File: config.mk
export PLATFORM = ihp-sg13g2
export DESIGN_NAME = id_ex_stage
export DESIGN_NICKNAME = d
export VERILOG_FILES = /design/src/rtl/mips_pipe_pkg.sv /design/src/rtl/load_use_detect.sv /design/src/rtl/id_ex_stage.sv
export SDC_FILE = /design/constraint.sdc
export NUM_CORES = 1
export LEC_CHECK = 0
export ABC_AREA = 0
export BUFFER_PORTS_ARGS = -buffer_cell sg13g2_buf_2
export CAP_MARGIN = 20
export CORE_MARGIN = 20
export CORE_UTILIZATION = 48
export CTS_BUF_LIST = sg13g2_buf_2 sg13g2_buf_4 sg13g2_buf_8
export CTS_CLUSTER_SIZE = 4
export DETAILED_ROUTE_END_ITERATION = 8
export PLACE_DENSITY = 0.84
export SYNTH_ARGS = -nofsm -noshare
export SYNTH_HDL_FRONTEND = slang
export SYNTH_SLANG_ARGS = --single-unit
File: constraint.sdc
create_clock -name clk -period 1.7 [get_ports clk]
set_input_delay 0.17 -clock clk [delete_from_list [all_inputs] [get_ports clk]]
set_output_delay 0.17 -clock clk [all_outputs]
set_load 0.02 [all_outputs]
File: src/rtl/mips_pipe_pkg.sv
// Shared definitions for the MIPS pipeline registers: control bundle field map,
// ID/EX hazard FSM states and the hardwired-zero register address.
package mips_pipe_pkg;

    localparam int CTRL_W = 16;

    // Bit positions inside the packed control bundle; multi-bit fields give their LSB
    localparam int CTRL_REGWRITE   = 0;
    localparam int CTRL_MEMREAD    = 1;
    localparam int CTRL_MEMWRITE   = 2;
    localparam int CTRL_MEMTOREG   = 3;
    localparam int CTRL_MEMTOREG_W = 2;
    localparam int CTRL_ALUSRCA    = 5;
    localparam int CTRL_ALUSRCB    = 6;
    localparam int CTRL_ALUOP      = 7;
    localparam int CTRL_ALUOP_W    = 4;
    localparam int CTRL_REGDST     = 11;
    localparam int CTRL_REGDST_W   = 2;
    localparam int CTRL_BRANCH     = 13;
    localparam int CTRL_SPARE      = 14;
    localparam int CTRL_SPARE_W    = 2;

    localparam logic [4:0] REG_ZERO = 5'd0;

    typedef enum logic {
        RUN   = 1'b0,
        STALL = 1'b1
    } idex_state_t;

endpackage

File: src/rtl/load_use_detect.sv
// Combinational load-use hazard check between the load sitting in EX and the
// instruction being decoded in ID.
module load_use_detect
    import mips_pipe_pkg::*;
(
    input  logic       exValid,
    input  logic       exMemRead,
    input  logic [4:0] exRtAddr,
    input  logic       idValid,
    input  logic [4:0] idRsAddr,
    input  logic [4:0] idRtAddr,
    input  logic       idUsesRs,
    input  logic       idUsesRt,
    output logic       hazard
);

    logic rsMatch;
    logic rtMatch;

    assign rsMatch = idUsesRs && (exRtAddr == idRsAddr);
    assign rtMatch = idUsesRt && (exRtAddr == idRtAddr);

    // A load into $0 never produces a value worth waiting for
    assign hazard = idValid && exValid && exMemRead && (exRtAddr != REG_ZERO)
                    && (rsMatch || rtMatch);

endmodule

File: src/rtl/id_ex_stage.sv
// ID/EX pipeline register with load-use stall FSM: holds PC and IF/ID while
// injecting bubbles into EX, and squashes ID when EX redirects the fetch.
module id_ex_stage
    import mips_pipe_pkg::*;
#(
    parameter int LOAD_USE_BUBBLES = 1,
    parameter int CTRL_W           = mips_pipe_pkg::CTRL_W
) (
    input  logic              clk,
    input  logic              rst_n,
    input  logic              id_valid,
    input  logic [31:0]       id_pc_plus4,
    input  logic [31:0]       id_rs_data,
    input  logic [31:0]       id_rt_data,
    input  logic [31:0]       id_imm_ext,
    input  logic [4:0]        id_rs_addr,
    input  logic [4:0]        id_rt_addr,
    input  logic [4:0]        id_rd_addr,
    input  logic [4:0]        id_shamt,
    input  logic              id_uses_rs,
    input  logic              id_uses_rt,
    input  logic [CTRL_W-1:0] id_ctrl,
    input  logic              ex_flush,
    output logic              ex_valid,
    output logic [31:0]       ex_pc_plus4,
    output logic [31:0]       ex_rs_data,
    output logic [31:0]       ex_rt_data,
    output logic [31:0]       ex_imm_ext,
    output logic [4:0]        ex_rs_addr,
    output logic [4:0]        ex_rt_addr,
    output logic [4:0]        ex_rd_addr,
    output logic [4:0]        ex_shamt,
    output logic [CTRL_W-1:0] ex_ctrl,
    output logic              stall,
    output logic [15:0]       bubble_count
);

    idex_state_t state;
    idex_state_t nextState;
    logic [1:0]  cnt;
    logic [1:0]  nextCnt;
    logic        hazard;
    logic        loadBubble;
    logic        countBubble;
    logic        stallRaw;

    load_use_detect u_detect (
        .exValid   (ex_valid),
        .exMemRead (ex_ctrl[CTRL_MEMREAD]),
        .exRtAddr  (ex_rt_addr),
        .idValid   (id_valid),
        .idRsAddr  (id_rs_addr),
        .idRtAddr  (id_rt_addr),
        .idUsesRs  (id_uses_rs),
        .idUsesRt  (id_uses_rt),
        .hazard    (hazard)
    );

    // Flush wins over everything: the squashed slot becomes a bubble but is
    // not counted, and any pending stall window is abandoned.
    always_comb begin
        nextState   = state;
        nextCnt     = cnt;
        stallRaw    = 1'b0;
        loadBubble  = 1'b0;
        countBubble = 1'b0;
        if (ex_flush) begin
            loadBubble = 1'b1;
            nextState  = RUN;
            nextCnt    = 2'd0;
        end else begin
            case (state)
                RUN: begin
                    if (hazard) begin
                        stallRaw    = 1'b1;
                        loadBubble  = 1'b1;
                        countBubble = 1'b1;
                        if (LOAD_USE_BUBBLES > 1) begin
                            nextState = STALL;
                            nextCnt   = 2'(LOAD_USE_BUBBLES - 1);
                        end
                    end
                end
                STALL: begin
                    stallRaw    = 1'b1;
                    loadBubble  = 1'b1;
                    countBubble = 1'b1;
                    nextCnt     = cnt - 2'd1;
                    if (cnt == 2'd1) begin
                        nextState = RUN;
                    end
                end
                default: begin
                    nextState = RUN;
                    nextCnt   = 2'd0;
                end
            endcase
        end
    end

    // Reset may land mid-stall, so stall is masked while rst_n is low
    assign stall = rst_n && stallRaw;

    always_ff @(posedge clk) begin
        if (!rst_n) begin
            state        <= RUN;
            cnt          <= 2'd0;
            bubble_count <= 16'd0;
            ex_valid     <= 1'b0;
            ex_pc_plus4  <= 32'd0;
            ex_rs_data   <= 32'd0;
            ex_rt_data   <= 32'd0;
            ex_imm_ext   <= 32'd0;
            ex_rs_addr   <= 5'd0;
            ex_rt_addr   <= 5'd0;
            ex_rd_addr   <= 5'd0;
            ex_shamt     <= 5'd0;
            ex_ctrl      <= '0;
        end else begin
            state <= nextState;
            cnt   <= nextCnt;
            if (countBubble && (bubble_count != 16'hFFFF)) begin
                bubble_count <= bubble_count + 16'd1;
            end
            if (loadBubble) begin
                ex_valid    <= 1'b0;
                ex_pc_plus4 <= 32'd0;
                ex_rs_data  <= 32'd0;
                ex_rt_data  <= 32'd0;
                ex_imm_ext  <= 32'd0;
                ex_rs_addr  <= 5'd0;
                ex_rt_addr  <= 5'd0;
                ex_rd_addr  <= 5'd0;
                ex_shamt    <= 5'd0;
                ex_ctrl     <= '0;
            end else begin
                ex_valid    <= id_valid;
                ex_pc_plus4 <= id_pc_plus4;
                ex_rs_data  <= id_rs_data;
                ex_rt_data  <= id_rt_data;
                ex_imm_ext  <= id_imm_ext;
                ex_rs_addr  <= id_rs_addr;
                ex_rt_addr  <= id_rt_addr;
                ex_rd_addr  <= id_rd_addr;
                ex_shamt    <= id_shamt;
                ex_ctrl     <= id_valid ? id_ctrl : '0;
            end
        end
    end

endmodule

==> results of run 1 <==
synth_stat cells (all sizes together):
| cell type | instances | area, sq um |
|---|---|---|
| tiehi | 1 | 7.26 |
| nor2b | 2 | 18.1 |
| nand2b | 2 | 18.1 |
| xnor2 | 4 | 58.1 |
| nand2 | 3 | 21.8 |
| buf | 23 | 249 |
| nor4 | 7 | 98.0 |
| dfrbpq | 184 | 9010 |
| nor3 | 8 | 87.1 |
| and4 | 2 | 29.0 |
| and2 | 171 | 1550 |
| a21oi | 10 | 90.7 |
| nand3 | 15 | 136 |
| a22oi | 1 | 10.8 |
| nand4 | 5 | 54.4 |
| a21o | 9 | 114 |
| xor2 | 8 | 116 |
| a221oi | 1 | 14.5 |
| mux2 | 5 | 90.7 |
| nor2 | 13 | 94.3 |
| o21ai | 1 | 9.07 |
| inv | 14 | 76.2 |
| and3 | 2 | 25.4 |
kinds of logic after synthesis:
logic type | after synthesis
xor gates and xnor gates | 12
and+or+nand+nor | 230
other | 1
buffers and inverters | 37
AOI/OAI and AO/OA | 22
DFF | 184
muxes | 5
worst max-delay path, cell delays in order (launching register included):
cell	delay (ps)
dfrbpq_2	210
xor2_1	130
nor4_2	150
a22oi_1	100
o21ai_1	120
buf_2	160
nor2b_1	120
buf_2	110
power by group through the flow:
stage	registers (W)	clock network [W]	logic, W
floorplan	0.00618	0	0.000147
global placement	0.00610	0	0.000509
detailed placement	0.00610	0	0.000518
CTS	0.00606	0.00338	0.000601
global route	0.00607	0.00365	0.000785
finish	0.00606	0.00346	0.000740
stage by stage:
step                      utilization  total power, W  area (sq um)  hold slack, ps  instances
after CTS                       0.764          0.0100         18600          0.0983       1152
after global routing            0.804          0.0105         19600           -8.76       1212
final                           0.804          0.0103         19600            15.4       1212
after global placement          0.679         0.00661         16600             293       1042
after floorplan                     -         0.00633         13300             257        674
after detailed placement        0.679         0.00662         16600             317       1042
flip-flops by register name (all words and copies together) (netlist names):
signal        flops
ex_shamt          5
ex_rd_addr        5
state             1
ex_imm_ext       32
ex_rt_data       32
cnt               2
ex_valid          1
ex_rs_data       32
bubble_count     16
ex_ctrl          16
ex_pc_plus4      32
ex_rs_addr        5
ex_rt_addr        5
worst paths after layout:
path | startpoint | to | slack (ps) | cells after the start
setup / recovery | ex_rt_addr[2] | stall | 110 | 7
hold / removal | id_pc_plus4[31] | ex_pc_plus4[31] | 20 | 2
setup reg to reg | ex_rt_addr[2] | bubble_count[14] | 180 | 9
hold reg to reg | state | cnt[0] | 320 | 2
layer usage:
metal   track usage  up-vias  part of all wire
Metal1            -     2972                 -
Metal2        0.309     2961              0.59
Metal3        0.154      233              0.36
Metal4      0.00387        2             0.048
Metal5            0        -           0.00076
timing repair:
action / in CTS / in global routing
endpoints found under the setup margin: 1 / 1
hold buffers: 53 / 59
gates resized for setup: 3 / 3
endpoints found under the hold margin: 53 / 59
setup buffers: 0 / 2
gates cloned: 0 / 0
pin swaps: 0 / 2
area by class of cell:
type | count | area, sq um | area share
Clock buffer | 49 | 1160 | 0.0589
Clock inverter | 8 | 43.5 | 0.00222
Inverter | 14 | 76.2 | 0.00389
Multi-Input combinational cell | 269 | 2650 | 0.135
Sequential cell | 184 | 9020 | 0.460
Tie cell | 184 | 1340 | 0.0681
Timing Repair Buffer | 504 | 5330 | 0.272
==> results by group, run 1 <==
Status
  • Run status: complete, but fails checks
  • Violated checks: fanout limit

Pwr
  • Part of the total power dissipated in combinational logic: 0.072
  • Power per unit of standard cell area: 523 nW/um^2
  • Worst vdd ir: 8380 uV
  • Internal power: 0.00853 W
  • Fraction of power spent switching nets: 0.168
  • NetSw: 0.00173 W
  • Clk network pwr share: 0.337
  • Share of power burned in registers: 0.591
  • Leak Pwr: 487 nW

Worst setup path
  • Crit path required time: 1530 ps
  • Critical path type: flip-flop to output pin
  • Max Fanout on Critical Path: 8
  • CP Capture Type: output pin
  • Data arrival time at the worst-slack endpoint: 1420 ps
  • Critical path launch point type: flip-flop

STA
  • RSZ-0062 raised after global routing: false
  • Final hold violation count: 0
  • Ratio of final minimum period to clock period: 0.932
  • Max-fanout violation count: 1
  • Tightest slew margin relative to the limit: 0.896
  • Transition time of the tightest slew-check pin: 260 ps
  • Max-slew violation total from the final report: 0
  • Setup WS post-layout: 115 ps
  • Fin crit period: 1590 ps
  • Number of setup violations in the final report: 0
  • Maximum clock rate: 631 MHz
  • Setup total negative slack: 0 ps
  • Final Skew: 7.46 ps

Final layout
  • Fraction of layout cells with a size suffix above 1: 0.340
  • Area growth syn-to-layout: 63.6%
  • Count of filler cells inserted in the layout: 848
  • Inserted Diodes: 0
  • Number of nets in the final layout: 1376
  • Leading cell type in the layout, fill and taps excluded: buf_2
  • Commonest cells after routing, fill and taps aside: buf_2 (354), tiehi (184), dfrbpq_1 (181)

Synth
  • Yosys synthesis warning count: 1
  • Share of synthesized area spent on multiplexers: 0.00757
  • Share of the synthesized netlist area taken by xor and xnor gates: 0.0145
  • Dominant combinational cell family by area after synthesis: simple AND/OR/NAND/NOR gates
  • Post-synth cell types: 28
  • Average size of a mapped cell: 24.4 sq um
  • Sequential element share of the synthesized area: 0.752
  • Synthesized flop and latch total: 184
  • Area of the mapped netlist: 12000 sq um
  • Fraction of the mapped netlist area in compound gates: 0.0200
  • Cell count after synthesis: 491
  • Post-synthesis share of cell area spent on and, or, nand and nor gates: 0.178

Placement
  • Final estimated routing congestion in global placement: 0.607
  • Port bufs: 351
  • Pre-CTS setup slack: 170 ps
  • HPWL Detailed: 24.6 mm

Floorplan
  • Tap cell count: 0
  • Horizontal extent of the die: 198 microns
  • Core Footprint: 24400 sq um
  • Initial Utilization: 0.491
  • Y dimension of the die: 198 microns
  • Count of standard-cell rows: 41
  • Ports placed on the boundary: 352
  • Total Die Area: 39200 sq um

Drt
  • Metal2 Routed Length: 23.2 mm
  • Total via count in the routed design: 6168
  • Detailed Route Iter0 Violations: 461
  • Post-route antenna net violation count: 0
  • Drt drc: 0
  • Count of TritonRoute iterations in the first routing pass: 5
  • Wire length on Metal3: 14.3 mm
  • Length of routed Metal4 wiring: 1.89 mm
  • Drt wl/cell: 32.5 microns
  • Final routed wirelength across all metal layers: 39.4 mm
  • Number of vias per cell: 5.09

Clock network
  • TritonCTS clock tree: done
  • Number of buffers created by CTS: 49
  • Clock root buffer master: buf_8
  • Clock latency reported for the late side of the worst-skew pair: 310 ps
  • CTS sink count: 184
  • Deepest level of the CTS H-tree: 5
  • Maximum buffer depth of the clock tree: 3
  • Register clock-pin slew on the reported worst setup and hold paths: 30 ps

Hold path
  • Worst Hold Class: input pin to flip-flop

Run
  • Max-cap violations: 0

Global routing
  • Initial antenna violation count: 0
  • Gr usage total: 0.112
  • Maximum number of pins on one net before global-route repair: 17
  • Gr ovfl total: 0
  • Via count of the first global-routing pass: 5516
  • Global-route wire length before repair: 47.0 mm
(Power assumes the default switching activity.)
==> run 2: changes to the inputs <==
RECOVER_POWER = 50   (was not set)
==> results by group, run 2 (synthesis gave the netlist of run 1 again) <==
STA
  • Smallest hold slack: 15.5 ps (was 15.4 ps)
  • Max-slew violation total from the final report: 0 (unchanged)
  • Maximum clock rate: 630 MHz (was 631 MHz)
  • Transition time of the tightest slew-check pin: 259 ps (was 260 ps)
  • Number of setup violations in the final report: 0 (unchanged)
  • Ratio of final minimum period to clock period: 0.934 (was 0.932)
  • Final Skew: 7.67 ps (was 7.46 ps)
  • Tightest slew margin relative to the limit: 0.897 (was 0.896)
  • Fin crit period: 1590 ps (about the same)
  • Max-fanout violation count: 1 (unchanged)
  • RSZ-0062 raised after global routing: false (unchanged)
  • Setup total negative slack: 0 ps (unchanged)
  • Final hold violation count: 0 (unchanged)

Drt
  • Count of TritonRoute iterations in the first routing pass: 5 (unchanged)
  • Post-route antenna net violation count: 0 (unchanged)
  • Final routed wirelength across all metal layers: 39.2 mm (was 39.4 mm)
  • Drt wl/cell: 32.4 microns (was 32.5 microns)
  • Number of vias per cell: 5.06 (was 5.09)
  • Total via count in the routed design: 6133 (was 6168)
  • Drt drc: 0 (unchanged)
  • Detailed Route Iter0 Violations: 443 (was 461)

Final layout
  • Area growth syn-to-layout: 60.9% (was 63.6%)
  • Inserted Diodes: 0 (unchanged)
  • Area used by multi-input combinational logic: 2650 sq um (unchanged)
  • Number of nets in the final layout: 1376 (unchanged)
  • Sequential cell area: 9020 sq um (unchanged)
  • Count of filler cells inserted in the layout: 966 (was 848)
  • Final non-filler cell area: 19300 sq um (was 19600 sq um)
  • Leading cell type in the layout, fill and taps excluded: buf_1 (was buf_2)
  • Commonest cells after routing, fill and taps aside: buf_1 (217), tiehi (184), dfrbpq_1 (181) (was buf_2 (354), tiehi (184), dfrbpq_1 (181))
  • Fraction of layout cells with a size suffix above 1: 0.191 (was 0.340)

Worst setup path
  • CP Capture Type: output pin (unchanged)
  • Critical path, cell by cell: xor2_1 > nor4_2 > a22oi_1 > o21ai_1 > buf_2 > nor2b_1 > buf_2 (unchanged)
  • Critical path launch point type: flip-flop (unchanged)
  • Crit path required time: 1530 ps (about the same)
  • Critical path type: flip-flop to output pin (unchanged)
  • Max Fanout on Critical Path: 8 (unchanged)
  • Biggest cell delay along the critical path: 210 ps (about the same)
  • Buffer and inverter count on the worst path: 2 (unchanged)
  • Data arrival time at the worst-slack endpoint: 1420 ps (about the same)
  • Cell family with most CP delay: simple AND/OR/NAND/NOR gates (unchanged)
  • Slowest-stage cell, CP: dfrbpq_2 (unchanged)
  • Crit path top cell by count: buf_2 (unchanged)
  • Crit. Startpoint: ex_rt_addr[2] (unchanged)
  • Critical R2R Launch: ex_rt_addr[2] (unchanged)

Clock network
  • Number of buffers created by CTS: 49 (unchanged)
  • Deepest level of the CTS H-tree: 5 (unchanged)
  • Maximum buffer depth of the clock tree: 3 (unchanged)
  • Register clock-pin slew on the reported worst setup and hold paths: 30 ps (about the same)
  • Clock latency reported for the late side of the worst-skew pair: 310 ps (about the same)
  • TritonCTS clock tree: done (unchanged)
  • Clock root buffer master: buf_8 (unchanged)
  • CTS sink count: 184 (unchanged)

Floorplan
  • Core Footprint: 24400 sq um (unchanged)
  • Tap cell count: 0 (unchanged)
  • Y dimension of the die: 198 microns (unchanged)
  • Horizontal extent of the die: 198 microns (unchanged)
  • Ports placed on the boundary: 352 (unchanged)
  • Count of standard-cell rows: 41 (unchanged)
  • Initial Utilization: 0.491 (unchanged)
  • Total Die Area: 39200 sq um (unchanged)

Placement
  • Port bufs: 351 (unchanged)
  • Area after detailed placement: 16600 sq um (unchanged)
  • HPWL Detailed: 24.6 mm (unchanged)
  • Final estimated routing congestion in global placement: 0.607 (unchanged)

Status
  • Run status: complete, but fails checks (unchanged)
  • Violated checks: fanout limit (unchanged)

Pwr
  • Leak Pwr: 477 nW (was 487 nW)
  • Total power after layout: 0.0102 W (was 0.0103 W)
  • Worst vdd ir: 15800 uV (was 8380 uV)
  • Power per unit of standard cell area: 530 nW/um^2 (was 523 nW/um^2)

Global routing
  • Global-route wire length before repair: 47.0 mm (unchanged)
  • Maximum number of pins on one net before global-route repair: 17 (unchanged)
  • Initial antenna violation count: 0 (unchanged)
  • Gr ovfl total: 0 (unchanged)
  • Via count of the first global-routing pass: 5516 (unchanged)
  • Gr usage total: 0.112 (unchanged)

Run
  • Max-cap violations: 0 (unchanged)

Hold path
  • Worst Hold Class: input pin to flip-flop (unchanged)
  • Critical hold path startpoint: id_pc_plus4[31] (unchanged)
-- run 2: report_power, final --
part	switching (W)	internal, W
clock network	0.00133	0.00213
registers	0.0000326	0.00603
logic	0.000360	0.000350
total	0.00172	0.00850
-- run 2: cell type report --
cell class	instances	share of cell area
Clock buffer	49	0.0599
Inverter	14	0.00395
Sequential cell	184	0.468
Multi-Input combinational cell	269	0.137
Tie cell	184	0.0692
Timing Repair Buffer	504	0.260
Clock inverter	8	0.00226
-- run 2: timing repair --
| action | 4_1_cts | 5_1_grt |
|---|---|---|
| setup buffers | 0 | 2 |
| cloned | 0 | 0 |
| resized for setup | 3 | 3 |
| endpoints found under the setup margin | 1 | 1 |
| hold buffers | 53 | 59 |
| endpoints found under the hold margin | 53 | 59 |
| pin swaps | 0 | 2 |
-- run 2: stage by stage --
stage                     utilization  worst slack [ps]  cells
after floorplan                     -               383    674
after global placement          0.679               250   1042
after detailed placement        0.679               170   1042
after CTS                       0.764              11.7   1152
after global routing            0.790             0.673   1212
final                           0.790               112   1212
-- run 2: path summary, 6_finish.rpt --
| kind | to | slack (ps) | cells after the start |
|---|---|---|---|
| setup / recovery | stall | 110 | 7 |
| hold / removal | ex_pc_plus4[31] | 20 | 2 |
| setup reg to reg | ex_imm_ext[30] | 180 | 9 |
| hold reg to reg | cnt[0] | 320 | 2 |
-- run 2: per-layer routing --
| metal | vias to the layer above | global-route usage | routed length (microns) |
|---|---|---|---|
| Metal2 | 2923 | 0.309 | 23000 |
| Metal1 | 2971 | - | - |
| Metal5 | - | 0 | 30 |
| Metal4 | 2 | 0.00387 | 1980 |
| Metal3 | 237 | 0.154 | 14200 |
==> run 3: changes to the inputs <==
clock period = 1.65 ns   (was 1.7 ns; I/O delays follow)
==> results by group, run 3 (synthesis gave the netlist of run 1 again) <==
Pwr
  • Worst vdd ir: 14200 uV (was 15800 uV)
  • Power per unit of standard cell area: 536 nW/um^2 (was 530 nW/um^2)
  • Leak Pwr: 470 nW (was 477 nW)

Clock network
  • Register clock-pin slew on the reported worst setup and hold paths: 30 ps (about the same)
  • TritonCTS clock tree: done (unchanged)
  • Clock root buffer master: buf_8 (unchanged)
  • Number of buffers created by CTS: 49 (unchanged)
  • Deepest level of the CTS H-tree: 5 (unchanged)
  • CTS sink count: 184 (unchanged)
  • Clock latency reported for the late side of the worst-skew pair: 310 ps (about the same)
  • Maximum buffer depth of the clock tree: 3 (unchanged)

Drt
  • Number of vias per cell: 5.22 (was 5.06)
  • Drt drc: 0 (unchanged)
  • Wire length on Metal3: 14.7 mm (was 14.2 mm)
  • Total via count in the routed design: 6493 (was 6133)
  • Metal2 Routed Length: 24.5 mm (was 23.0 mm)
  • Final routed wirelength across all metal layers: 41.7 mm (was 39.2 mm)
  • Detailed Route Iter0 Violations: 565 (was 443)
  • Length of routed Metal4 wiring: 2.42 mm (was 1.98 mm)
  • Drt wl/cell: 33.5 microns (was 32.4 microns)
  • Count of TritonRoute iterations in the first routing pass: 5 (unchanged)
  • Post-route antenna net violation count: 0 (unchanged)

Floorplan
  • Count of standard-cell rows: 41 (unchanged)
  • Initial Utilization: 0.491 (unchanged)
  • Horizontal extent of the die: 198 microns (unchanged)
  • Core Footprint: 24400 sq um (unchanged)
  • Ports placed on the boundary: 352 (unchanged)
  • Total Die Area: 39200 sq um (unchanged)
  • Tap cell count: 0 (unchanged)
  • Y dimension of the die: 198 microns (unchanged)

STA
  • Final hold violation count: 0 (unchanged)
  • Setup WS post-layout: -31.5 ps (was 112 ps)
  • Final Skew: 10.3 ps (was 7.67 ps)
  • RSZ-0062 raised after global routing: true (was false)
  • Number of setup violations in the final report: 3 (was 0)
  • Maximum clock rate: 595 MHz
  • Max-fanout violation count: 1 (unchanged)
  • Ratio of final minimum period to clock period: 1.02
  • Tightest slew margin relative to the limit: 0.908 (was 0.897)
  • Transition time of the tightest slew-check pin: 230 ps (was 259 ps)
  • Max-slew violation total from the final report: 0 (unchanged)
  • Fin crit period: 1680 ps

Worst setup path
  • CP Capture Type: output pin (unchanged)
  • Crit path required time: 1480 ps (was 1530 ps)
  • Max Fanout on Critical Path: 6 (was 8)
  • Critical path launch point type: flip-flop (unchanged)
  • Register-to-Register Setup Slack: -10 ps (was 180 ps)
  • Data arrival time at the worst-slack endpoint: 1520 ps (was 1420 ps)
  • Critical path type: flip-flop to output pin (unchanged)
  • R2R Path End: ex_rs_data[13] (was ex_imm_ext[30])
  • Number of cells traversed by the worst register-to-register path: 11 (was 9)
  • Critical R2R Launch: ex_rt_addr[2] (unchanged)

Final layout
  • Final instance count without filler cells: 1244 (was 1212)
  • Fraction of layout cells with a size suffix above 1: 0.214 (was 0.191)
  • Final non-filler cell area: 19800 sq um (was 19300 sq um)
  • Number of nets in the final layout: 1408 (was 1376)
  • Inserted Diodes: 0 (unchanged)
  • Commonest cells after routing, fill and taps aside: buf_2 (201), buf_1 (197), tiehi (184) (was buf_1 (217), tiehi (184), dfrbpq_1 (181))
  • Finished Core Util: 0.811 (was 0.790)
  • Leading cell type in the layout, fill and taps excluded: buf_2 (was buf_1)
  • Area growth syn-to-layout: 65.2% (was 60.9%)

Global routing
  • Gr ovfl total: 0 (unchanged)
  • Initial antenna violation count: 0 (unchanged)
  • Global-route wire length before repair: 50.9 mm (was 47.0 mm)
  • Gr usage total: 0.121 (was 0.112)
  • Via count of the first global-routing pass: 5841 (was 5516)
  • Maximum number of pins on one net before global-route repair: 17 (unchanged)

Run
  • Max-cap violations: 0 (unchanged)

Placement
  • Final estimated routing congestion in global placement: 0.606 (was 0.607)
  • HPWL Detailed: 24.6 mm (about the same)
  • Area after detailed placement: 16600 sq um (about the same)
  • Port bufs: 351 (unchanged)
  • Number of cells after detailed placement: 1043 (was 1042)

Status
  • Run status: complete, but fails checks (unchanged)
  • Violated checks: fanout limit, setup timing (was fanout limit)

Hold path
  • Worst Hold Class: input pin to flip-flop (unchanged)
  • Hold-critical path endpoint: ex_rs_data[19] (was ex_pc_plus4[31])
  • Instance count along the most critical hold path: 2 (unchanged)
  • Critical hold path startpoint: id_rs_data[19] (was id_pc_plus4[31])
run 3: cell types whose count changed in the layout (fill, tap and decap cells not counted), sizes merged:
| cell | delta |
|---|---|
| dlygate4sd3 | +21 |
| buf | +11 |
run 3: cell type report:
cell class | instances | area (sq um)
clock inverters | 8 | 43.5
tie cells | 184 | 1340
inverters | 14 | 76.2
multi-input cells | 269 | 2650
flip-flops and latches | 184 | 9020
fillers | 885 | 4610
clock buffers | 49 | 1160
repair buffers | 536 | 5510
run 3: worst max path at each step:
stage	from	endpoint	slack [ps]	cells past startpoint
after floorplan	ex_rt_addr[0]	stall	340	7
after detailed placement	ex_rt_addr[2]	ex_pc_plus4[9]	150	9
after CTS	ex_rt_addr[2]	stall	5	8
final	ex_rt_addr[1]	stall	-30	8
after global placement	id_rt_addr[4]	bubble_count[4]	220	10
after global routing	ex_rt_addr[2]	stall	-160	8
run 3: worst max-delay path, cell delays in order (launching register included):
cell and delay [ps]:
dfrbpq_2 200, xor2_1 140, nor4_2 210, a22oi_1 130, o21ai_1 140, buf_2 120, buf_8 80, nor2b_1 90
buf_2 110
run 3: power breakdown:
group,internal [W],switching [W]
clock network,0.00219,0.00138
logic,0.000393,0.000391
registers,0.00621,0.0000374
run 3: routing by layer:
| layer | part of all wire | global-route usage | vias to the layer above |
|---|---|---|---|
| Metal4 | 0.058 | 0.00398 | 4 |
| Metal3 | 0.35 | 0.156 | 298 |
| Metal1 | - | - | 3034 |
| Metal2 | 0.59 | 0.349 | 3157 |
| Metal5 | 0.00079 | 0 | - |
run 3: timing repair:
action                                 CTS  global route
pin swaps                                3             6
hold buffers                            77            56
setup endpoints to repair                1           101
resized for setup                        5            14
endpoints found under the hold margin   77            56
setup buffers                            3             8
run 3: per-stage QoR:
step           TNS (ps)  worst slack, ps  hold WS [ps]  power (W)
5_1_grt          -10340             -159         -8.90     0.0108
3_5_place_dp          0              150           307    0.00682
2_1_floorplan         0              338           252    0.00652
3_3_place_gp          0              216           298    0.00681
4_1_cts               0             5.34        0.0479     0.0104
6_report          -50.4            -31.5          14.0     0.0106
